`config.mk`:
```
export PLATFORM = ihp-sg13g2
export DESIGN_NAME = debug_sequencer
export DESIGN_NICKNAME = d
export VERILOG_FILES = /design/src/rtl/debug_pkg.sv /design/src/rtl/dump_serializer.sv /design/src/rtl/debug_sequencer.sv
export SDC_FILE = /design/constraint.sdc
export NUM_CORES = 1
export LEC_CHECK = 0
export BUFFER_PORTS_ARGS = -buffer_cell sg13g2_buf_4
export CAP_MARGIN = 20
export CELL_PAD_IN_SITES_DETAIL_PLACEMENT = 0
export CELL_PAD_IN_SITES_GLOBAL_PLACEMENT = 1
export CORE_MARGIN = 24
export CORE_UTILIZATION = 40
export DETAILED_ROUTE_END_ITERATION = 12
export PLACE_DENSITY_LB_ADDON = 0.05
export RECOVER_POWER = 100
export REMOVE_ABC_BUFFERS = 1
export SYNTH_ARGS = -nofsm -noshare
export SYNTH_HDL_FRONTEND = slang
export SYNTH_SLANG_ARGS = --single-unit
export TNS_END_PERCENT = 50
```
`constraint.sdc`:
```
create_clock -name CLK100MHZ -period 2.6 [get_ports CLK100MHZ]
set_clock_uncertainty 0.2 [all_clocks]
set_input_delay 0.13 -clock CLK100MHZ [delete_from_list [all_inputs] [get_ports CLK100MHZ]]
set_output_delay 0.13 -clock CLK100MHZ [all_outputs]
set_load 0.01 [all_outputs]
```
`src/rtl/debug_pkg.sv`:
```
// Shared definitions for the UART debug sequencer: host command bytes,
// controller states and the end-of-program sentinel word.
package debug_pkg;

    localparam logic [7:0] CMD_START      = 8'h01;
    localparam logic [7:0] CMD_CONTINUOUS = 8'h02;
    localparam logic [7:0] CMD_STEP_MODE  = 8'h03;
    localparam logic [7:0] CMD_REPROGRAM  = 8'h05;
    localparam logic [7:0] CMD_STEP       = 8'h06;

    localparam logic [31:0] SENTINEL = 32'hFFFF_FFFF;

    typedef enum logic [2:0] {
        ST_IDLE      = 3'd0,
        ST_PROGRAM   = 3'd1,
        ST_RUN       = 3'd2,
        ST_STEP_WAIT = 3'd3,
        ST_STEP_EXEC = 3'd4,
        ST_DUMP      = 3'd5
    } state_e;

endpackage

```
`src/rtl/dump_serializer.sv`:
```
// Latches one dump word and sends it MSB byte first over a valid/ready
// handshake; done_o pulses in the cycle the last byte is accepted.
module dump_serializer #(
    parameter int LEN = 32
) (
    input  logic           clk_i,
    input  logic           rst_i,
    input  logic           load_i,
    input  logic [LEN-1:0] word_i,
    input  logic           tx_ready_i,
    output logic [7:0]     tx_data_o,
    output logic           tx_valid_o,
    output logic           done_o
);

    localparam int NB = LEN / 8;
    localparam int CW = (NB > 1) ? $clog2(NB) : 1;

    logic [LEN-1:0] shift_q, shift_d;
    logic [CW-1:0]  cnt_q, cnt_d;
    logic           valid_q, valid_d;
    logic           accept, last_byte;

    assign accept    = valid_q && tx_ready_i;
    assign last_byte = (cnt_q == CW'(NB - 1));

    // NOTE: every always_comb output gets a default first, so no path leaves it unassigned and infers a latch.
    always_comb begin
        shift_d = shift_q;
        cnt_d   = cnt_q;
        valid_d = valid_q;
        if (load_i && !valid_q) begin
            shift_d = word_i;
            cnt_d   = '0;
            valid_d = 1'b1;
        end else if (accept) begin
            if (last_byte) begin
                valid_d = 1'b0;
            end else begin
                shift_d = shift_q << 8;
                cnt_d   = cnt_q + CW'(1);
            end
        end
    end

    // NOTE: state registers use non-blocking assignments so all flops update together at the edge.
    always_ff @(posedge clk_i or posedge rst_i) begin
        if (rst_i) begin
            shift_q <= '0;
            cnt_q   <= '0;
            valid_q <= 1'b0;
        end else begin
            shift_q <= shift_d;
            cnt_q   <= cnt_d;
            valid_q <= valid_d;
        end
    end

    // The shifter only moves on an accepted byte, so tx_data holds while stalled.
    assign tx_data_o  = shift_q[LEN-1 -: 8];
    assign tx_valid_o = valid_q;
    assign done_o     = accept && last_byte;

endmodule

```
`src/rtl/debug_sequencer.sv`:
```
// UART debug controller: decodes host commands, loads instruction memory,
// gates the pipeline (run / single step) and streams a state dump after halts.
module debug_sequencer
    import debug_pkg::*;
#(
    parameter int  LEN        = 32,
    parameter int  ADDR_W     = 10,
    parameter int  DUMP_WORDS = 40,
    localparam int SEL_W      = $clog2(DUMP_WORDS)
) (
    input  logic              CLK100MHZ,
    input  logic              SWITCH_RESET,
    input  logic [7:0]        rx_data,
    input  logic              rx_valid,
    output logic [7:0]        tx_data,
    output logic              tx_valid,
    input  logic              tx_ready,
    output logic              cpu_enable,
    output logic              cpu_reset,
    input  logic              cpu_halt,
    output logic              imem_we,
    output logic [ADDR_W-1:0] imem_addr,
    output logic [LEN-1:0]    imem_wdata,
    output logic [SEL_W-1:0]  dump_sel,
    input  logic [LEN-1:0]    dump_data,
    output logic [2:0]        state_dbg
);

    localparam logic [LEN-1:0]    SENT     = LEN'(SENTINEL);
    localparam logic [ADDR_W-1:0] ADDR_MAX = '1;
    localparam logic [SEL_W-1:0]  SEL_LAST = SEL_W'(DUMP_WORDS - 1);

    state_e            state_q, state_d, ret_q, ret_d;
    logic              enable_q, enable_d, soft_rst_q, soft_rst_d;
    logic [1:0]        byte_cnt_q, byte_cnt_d;
    logic [LEN-9:0]    asm_q, asm_d;
    logic [LEN-1:0]    wdata_q, wdata_d;
    logic              we_q, we_d, inc_q, inc_d, full_q, full_d;
    logic [ADDR_W-1:0] addr_q, addr_d;
    logic [SEL_W-1:0]  sel_q, sel_d;

    logic [LEN-1:0]    asm_word;
    logic              word_done, dump_last, ser_load, ser_valid, ser_done;

    assign asm_word  = {asm_q, rx_data};
    assign word_done = rx_valid && (state_q == ST_PROGRAM) && (byte_cnt_q == 2'd3);
    assign dump_last = ser_done && (sel_q == SEL_LAST);
    assign ser_load  = (state_q == ST_DUMP) && !ser_valid;

    always_ff @(posedge CLK100MHZ or posedge SWITCH_RESET) begin
        if (SWITCH_RESET) begin
            state_q <= ST_IDLE;
            ret_q   <= ST_IDLE;
        end else begin
            state_q <= state_d;
            ret_q   <= ret_d;
        end
    end

    always_comb begin
        state_d = state_q;
        ret_d   = ret_q;
        case (state_q)
            ST_IDLE: begin
                if (rx_valid) begin
                    case (rx_data)
                        CMD_CONTINUOUS: state_d = ST_RUN;
                        CMD_STEP_MODE:  state_d = ST_STEP_WAIT;
                        CMD_REPROGRAM:  state_d = ST_PROGRAM;
                        default:        state_d = ST_IDLE;
                    endcase
                end
            end
            ST_PROGRAM: begin
                if (word_done && (asm_word == SENT)) state_d = ST_IDLE;
            end
            ST_RUN: begin
                if (cpu_halt) begin
                    state_d = ST_DUMP;
                    ret_d   = ST_IDLE;
                end
            end
            ST_STEP_WAIT: begin
                if (rx_valid && (rx_data == CMD_STEP)) state_d = ST_STEP_EXEC;
                else if (rx_valid && (rx_data == CMD_CONTINUOUS)) state_d = ST_RUN;
            end
            ST_STEP_EXEC: begin
                state_d = ST_DUMP;
                ret_d   = cpu_halt ? ST_IDLE : ST_STEP_WAIT;
            end
            ST_DUMP: begin
                // A halt seen at any point of a step's dump ends stepping.
                if (cpu_halt) ret_d = ST_IDLE;
                if (dump_last) state_d = ret_d;
            end
            default: state_d = ST_IDLE;
        endcase
    end

    always_comb begin
        enable_d   = (state_d == ST_RUN) || (state_d == ST_STEP_EXEC);
        soft_rst_d = (state_q == ST_IDLE) && rx_valid && (rx_data == CMD_START);
    end

    always_ff @(posedge CLK100MHZ or posedge SWITCH_RESET) begin
        if (SWITCH_RESET) begin
            enable_q   <= 1'b0;
            soft_rst_q <= 1'b0;
        end else begin
            enable_q   <= enable_d;
            soft_rst_q <= soft_rst_d;
        end
    end

    always_comb begin
        byte_cnt_d = byte_cnt_q;
        asm_d      = asm_q;
        wdata_d    = wdata_q;
        addr_d     = addr_q;
        full_d     = full_q;
        we_d       = 1'b0;
        inc_d      = 1'b0;
        sel_d      = sel_q;

        // The address advances the cycle after a write; at the top it saturates and marks full.
        if (inc_q) begin
            if (addr_q == ADDR_MAX) full_d = 1'b1;
            else                    addr_d = addr_q + ADDR_W'(1);
        end
        if ((state_q == ST_IDLE) && rx_valid && (rx_data == CMD_REPROGRAM)) begin
            addr_d     = '0;
            full_d     = 1'b0;
            byte_cnt_d = '0;
            asm_d      = '0;
        end
        if ((state_q == ST_PROGRAM) && rx_valid) begin
            asm_d      = asm_word[LEN-9:0];
            byte_cnt_d = byte_cnt_q + 2'd1;
            if (word_done) begin
                wdata_d = asm_word;
                we_d    = !full_q;
                inc_d   = 1'b1;
            end
        end
        if (ser_done) sel_d = dump_last ? '0 : sel_q + SEL_W'(1);
    end

    always_ff @(posedge CLK100MHZ or posedge SWITCH_RESET) begin
        if (SWITCH_RESET) begin
            byte_cnt_q <= '0;
            asm_q      <= '0;
            wdata_q    <= '0;
            addr_q     <= '0;
            full_q     <= 1'b0;
            we_q       <= 1'b0;
            inc_q      <= 1'b0;
            sel_q      <= '0;
        end else begin
            byte_cnt_q <= byte_cnt_d;
            asm_q      <= asm_d;
            wdata_q    <= wdata_d;
            addr_q     <= addr_d;
            full_q     <= full_d;
            we_q       <= we_d;
            inc_q      <= inc_d;
            sel_q      <= sel_d;
        end
    end

    dump_serializer #(
        .LEN (LEN)
    ) u_dump_serializer (
        .clk_i      (CLK100MHZ),
        .rst_i      (SWITCH_RESET),
        .load_i     (ser_load),
        .word_i     (dump_data),
        .tx_ready_i (tx_ready),
        .tx_data_o  (tx_data),
        .tx_valid_o (ser_valid),
        .done_o     (ser_done)
    );

    assign tx_valid   = ser_valid;
    assign cpu_enable = enable_q;
    assign cpu_reset  = soft_rst_q;
    assign imem_we    = we_q;
    assign imem_addr  = addr_q;
    assign imem_wdata = wdata_q;
    assign dump_sel   = sel_q;
    assign state_dbg  = state_q;

endmodule

```
==> impl_metrics.ini, run 1 <==
[timing]
drv_fanout = 1
timing.final.max_slew_violations = 0
max_slew.worst_pin.slew_ns = 0.331
hold_ws_ns = 0.0556
fin_ws_ns = 0.400
tns_ns = 0
post-route-min-period_ns = 2.20
finalSetupViolations = 0
relSlewSlack_pct = 86.8
hold_viol_final = 0
rsz0062_at_grt = false
fin_crit_sh_pct = 84.6
max_freq_mhz = 455

[setup_path]
start_kind = flop
crit-reg2reg-launch = state_dbg[0]
path_max_fanout = 6
path_class = reg2reg
required_ns = 2.64
crit_arrival_ns = 2.24
r2r_cells = 10
crit_path_end_kind = flop
crit_path_start = state_dbg[0]

[routing]
drtPass1Iterations = 4
drc = 0
drtIter0Drc = 155
avgRoutedWirePerCell_um = 25.3
ant_nets = 0
vias = 4489
routed_wl_um = 20300
avgViaCountPerCell = 5.62

[die]
tap_cells = 0
die_h_um = 207
core.rowCount = 41
core_um2 = 24500
ioPinCount = 108
dieArea_um2 = 42700
die-width_um = 207
initial_core_util_pct = 41.0

[clock_tree]
cts_resized = 0
cts_buffers = 49
clock_path_buffers = 3
htree_levels = 5
root_buffer = buf_8
cts_tree = built
clkLatencyLatePin_ns = 0.36
cts.clk_slew.worst_paths_ns = 0.02
clock-sinks = 120

[status]
status = finished with violations
violations = fanout limit

[place]
port-buffer-count = 107
routabilityCongestion = 0.534
dp_hpwl_um = 15500
place_inst = 693
post-place-ws_ns = 0.738
placed_cell_area_um2 = 11500

[layout]
syn2layout_area_growth_pct = 34.0
diodes = 0
fin_cells = 799
nets = 838
final_common_cell = dfrbpq_1
final_area_um2 = 13500
drive_gt1_share_pct = 11.5
mostFrequentLayoutCells = 120 x dfrbpq_1, 101 x buf_1, 89 x o21ai_1

[synthesis]
yosysSeqAreaShare_pct = 58.4
yosys-top-cells-area = dfrbpq_1 58%, o21ai_1 8.0%, nand2_1 6.2%
netlist.area_leader.share_pct = 58.4
synth-seq-cells = 120
syn_inst = 569
ys_warn_count = 1
synth.cell_area_um2 = 10100
synth_top_area_cell = dfrbpq_1
synth.distinct_cells = 30
syn_avg_cell_area_um2 = 17.7

[worst_hold_path]
holdCritPathClass = reg2reg
whs_path_depth = 1
hold_path_startpoint = full_q

[grt]
grt_pass1_vias = 4895
grt_pass1_wl_um = 31800
grt_max_degree = 17
antenna_found_initial = 0
grt_overflow = 0
globalRouteTotalUtil_pct = 6.48

[power_and_ir_drop]
p_sw_uw = 1680
netSwitchingFraction_pct = 22.1
p_leak_uw = 0.788
power_frac_clock_pct = 33.3
vdd_ir_drop_max_uv = 4510
power_density_nw_per_um2 = 564
pwr-share-seq_pct = 49.6
p_int_uw = 5940
comb_power_share_pct = 17.2

[flow_run]
drv_cap = 0
routing by layer:
metal,part of all wire (%),GRT usage [%],wire [um],up-vias
Metal5,0,0,0,-
Metal1,-,-,-,2462
Metal2,55,16.0,11100,1996
Metal4,0.71,0,144,0
Metal3,44,10.5,8990,31
power groups by stage:
stage               registers (uW)  logic (uW)  clock network, uW
floorplan                     3810         652                  0
global placement              3820        1390                  0
detailed placement            3830        1400                  0
CTS                           3810        1490               2560
global route                  3840        1490               2670
finish                        3780        1310               2530
cell families (layout without fill, tap and decap cells):
kind of cell	Yosys count	after routing	share of synthesized area, %
xor gates and xnor gates	10	10	1.44
muxes	9	9	1.62
and+or+nand+nor	218	218	18.4
AOI/OAI and AO/OA	130	130	12.0
DFF	120	120	58.4
buffers and inverters	82	312	8.23
timing repair:
| item | 4_1_cts | 5_1_grt |
|---|---|---|
| hold buffers | 49 | 0 |
| setup buffers | 0 | 0 |
| hold endpoints to repair | 72 | 0 |
per-stage QoR:
step	util [%]	power, uW
floorplan	-	4470
global placement	46.6	5200
detailed placement	46.6	5230
CTS	56.2	7860
global route	55.0	8000
finish	55.0	7620
state kept, by name, summed over array words and instances (netlist names):
register	count
asm_q	24
byte_cnt_q	2
cpu_enable	1
cpu_reset	1
dump_sel	6
full_q	1
imem_addr	10
imem_wdata	32
imem_we	1
inc_q	1
ret_q	3
state_dbg	3
u_dump_serializer.cnt_q	2
u_dump_serializer.shift_q	32
u_dump_serializer.tx_valid_o	1
cells in the mapped netlist (all sizes together):
library cell and instances:
a21o 1, a21oi 36, a221oi 4, and2 28, and3 2, and4 3, buf 46, dfrbpq 120
inv 36, mux2 9, nand2 87, nand2b 3, nand3 33, nand3b 1, nand4 13, nor2 26
nor2b 10, nor3 8, nor4 4, o21ai 89, xnor2 7, xor2 3
critical path: stages, from the launching register on:
cell and delay (ns):
dfrbpq_1 0.20, buf_1 0.14, nor2b_1 0.17, nand2_1 0.18, nor2_1 0.23, buf_1 0.17
buf_1 0.14, buf_1 0.14, nand2_1 0.07, o21ai_1 0.04, dlygate4sd3_1 0.39
layout make-up:
type	instances	area, um^2
clock buffer	49	1500
multi-input combinational	367	3340
sequential	120	5880
timing repair buffer	219	2530
inverter	36	196
fill	1366	11000
clock inverter	8	43.5
final timing paths:
check / slack, ns / to
worst max-delay path: 0.40 / u_dump_serializer.shift_q[12]
worst min-delay path: 0.06 / imem_we
worst max register to register: 0.40 / u_dump_serializer.shift_q[12]
worst min register to register: 0.06 / imem_we
max in group asynchronous: 1.52 / imem_wdata[0]
min in group asynchronous: 0.16 / u_dump_serializer.shift_q[8]
No activity file was read; power rests on OpenSTA's default activity.
==> run 2: changes to the inputs <==
--- a/config.mk
+++ b/config.mk
@@ -5,6 +5,7 @@
 export SDC_FILE = /design/constraint.sdc
 export NUM_CORES = 1
 export LEC_CHECK = 0
+export ABC_AREA = 1
 export BUFFER_PORTS_ARGS = -buffer_cell sg13g2_buf_4
 export CAP_MARGIN = 20
 export CELL_PAD_IN_SITES_DETAIL_PLACEMENT = 0
==> constraint.sdc (replaced) <==
create_clock -name CLK100MHZ -period 1.85 [get_ports CLK100MHZ]
set_clock_uncertainty 0.2 [all_clocks]
set_input_delay 0.0925 -clock CLK100MHZ [delete_from_list [all_inputs] [get_ports CLK100MHZ]]
set_output_delay 0.0925 -clock CLK100MHZ [all_outputs]
set_load 0.01 [all_outputs]
==> run 2 against run 1 <==
Routed wire length is 5.1% higher. The run still ends with fanout limit unresolved. Area after synthesis is 1.5% lower. Sequential share of layout area is 0.19 points lower. Fmax is 30% higher. Critical path depth is 1 lower. Total power is 43% higher. First-iteration DRC count is 18% higher.
==> impl_metrics.ini, run 2 <==
[timing]
timing.final.max_slew_violations = 0
drv_fanout = 1
fin_ws_ns = 0.160
max_slew.worst_pin.slew_ns = 0.257
relSlewSlack_pct = 89.8
max_freq_mhz = 592
hold_viol_final = 0
finalSetupViolations = 0
post-route-min-period_ns = 1.69
fin_crit_sh_pct = 91.4
rsz0062_at_grt = false

[setup_path]
start_kind = flop
path_max_fanout = 7
endpoint = asm_q[7]
crit_arrival_ns = 1.74
path_class = reg2reg
r2r_slack_ns = 0.16
crit_path_end_kind = flop
required_ns = 1.90
r2r_cells = 9
crit-reg2reg-launch = state_dbg[2]
crit_path_start = state_dbg[2]
r2r-end = asm_q[7]

[synthesis]
netlist.area_leader.share_pct = 59.2
syn_avg_cell_area_um2 = 16.1
ys_warn_count = 1
syn_inst = 616
yosysSeqAreaShare_pct = 59.2
synth_flop_cell = dfrbpq_1
synth_top_area_cell = dfrbpq_1
yosys-top-cells-area = dfrbpq_1 59%, nand2_1 9.5%, o21ai_1 8.1%
synth-seq-cells = 120
synth.cell_area_um2 = 9930
synthTopCellsByCount = 130 x nand2_1, 120 x dfrbpq_1, 89 x o21ai_1
synth.distinct_cells = 25
yosysMostFrequentCell = nand2_1

[place]
routabilityCongestion = 0.533
dp_hpwl_um = 16000
port-buffer-count = 107
post-place-ws_ns = 0.263
placed_cell_area_um2 = 11600

[routing]
wirelength_metal2_um = 11400
drtIter0Drc = 183
drc = 0
wl_metal3_um = 9710
ant_nets = 0
avgRoutedWirePerCell_um = 25.0
wl_metal4_um = 136
routed_wl_um = 21300
vias = 4772
drtPass1Iterations = 4
avgViaCountPerCell = 5.61

[grt]
grt_max_degree = 17
antenna_found_initial = 0
grt_pass1_vias = 5105
grt_pass1_wl_um = 33700
globalRouteTotalUtil_pct = 6.98
grt_overflow = 0

[status]
status = finished with violations
violations = fanout limit

[die]
core_um2 = 24400
core.rowCount = 41
tap_cells = 0
dieArea_um2 = 42200
die-width_um = 206
die_h_um = 206
initial_core_util_pct = 40.7
ioPinCount = 108

[layout]
fin_util_pct = 55.6
mostFrequentLayoutCells = 133 x nand2_1, 120 x dfrbpq_1, 97 x buf_1
syn2layout_area_growth_pct = 36.6
final_common_cell = nand2_1
diodes = 0
final_area_um2 = 13600
drive_gt1_share_pct = 12.0
nets = 890

[power_and_ir_drop]
power_density_nw_per_um2 = 802
vdd_ir_drop_max_uv = 7230
total_power_uw = 10900
p_leak_uw = 0.770

[clock_tree]
clock-sinks = 120
cts_tree = built
htree_levels = 5
cts_buffers = 49
root_buffer = buf_8
clkLatencyLatePin_ns = 0.37
clock_path_buffers = 3
cts.clk_slew.worst_paths_ns = 0.02
cts_resized = 0

[flow_run]
drv_cap = 0

[worst_hold_path]
hold_path_startpoint = full_q
holdCritPathClass = reg2reg
-- run 2: cell count changes in the layout (fill, tap and decap cells not counted), sizes merged, moves of 5 or more --
cell / change
and2: -28
nor2: +18
dlygate4sd2: -5
nand2: +49
nand4: -5
a22oi: +9
mux2: -7
inv: +50
nor3: +14
a21oi: -17
-- run 2: metal layers --
layer | global-route usage [%] | part of all wire (%) | up-vias
Metal1 | - | - | 2534
Metal2 | 17.2 | 54 | 2200
Metal3 | 11.3 | 46 | 34
Metal4 | 0 | 0.64 | 4
Metal5 | 0 | 0.014 | -
-- run 2: where the power goes --
group / total, uW / switching, uW / internal (uW)
clock network: 3570 / 996 / 2570
registers: 5300 / 372 / 4930
logic: 2000 / 1170 / 831
total: 10900 / 2540 / 8330
-- run 2: cell type report --
class	count	area, um^2
Fill cell	1369	10800
Clock inverter	8	43.5
Inverter	86	472
Multi-Input combinational cell	377	3220
Timing Repair Buffer	211	2450
Sequential cell	120	5880
Clock buffer	49	1500
-- run 2: how the worst min path moves through the flow --
stage,depth (start not counted),to
final,1,imem_we
after global routing,1,imem_we
after CTS,1,imem_we
after detailed placement,1,imem_we
after global placement,1,imem_we
after floorplan,2,u_dump_serializer.shift_q[0]
-- run 2: cells by family (layout without fill, tap and decap cells) --
group / Yosys count / in the layout / share of synthesized area, %
buffers and inverters: 119 / 354 / 8.10
AND/OR/NAND/NOR: 251 / 251 / 20.4
multiplexers: 2 / 2 / 0.366
XOR/XNOR: 7 / 7 / 1.02
AO/OA/AOI/OAI: 117 / 117 / 10.9
flip-flops: 120 / 120 / 59.2
-- run 2: critical path, stage by stage, from the launching register on --
cell,delay [ns]
dfrbpq_1,0.23
nor2_2,0.11
nand2_1,0.15
inv_1,0.08
nand3_1,0.15
inv_2,0.09
nor2_2,0.09
nand2_1,0.05
o21ai_1,0.04
dlygate4sd3_1,0.38
-- run 2: timing repair --
action | CTS | global route
setup buffers | 0 | 1
endpoints found under the setup margin | 0 | 2
hold endpoints to repair | 74 | 0
hold buffers | 49 | 0
-- run 2: stage by stage --
stage	setup TNS (ns)	hold slack, ns	cells
2_1_floorplan	-86.83	-0.00811	583
3_3_place_gp	0	0.0424	744
3_5_place_dp	0	0.0441	744
4_1_cts	0	0.0459	850
5_1_grt	0	0.0485	851
6_report	0	0.0444	851
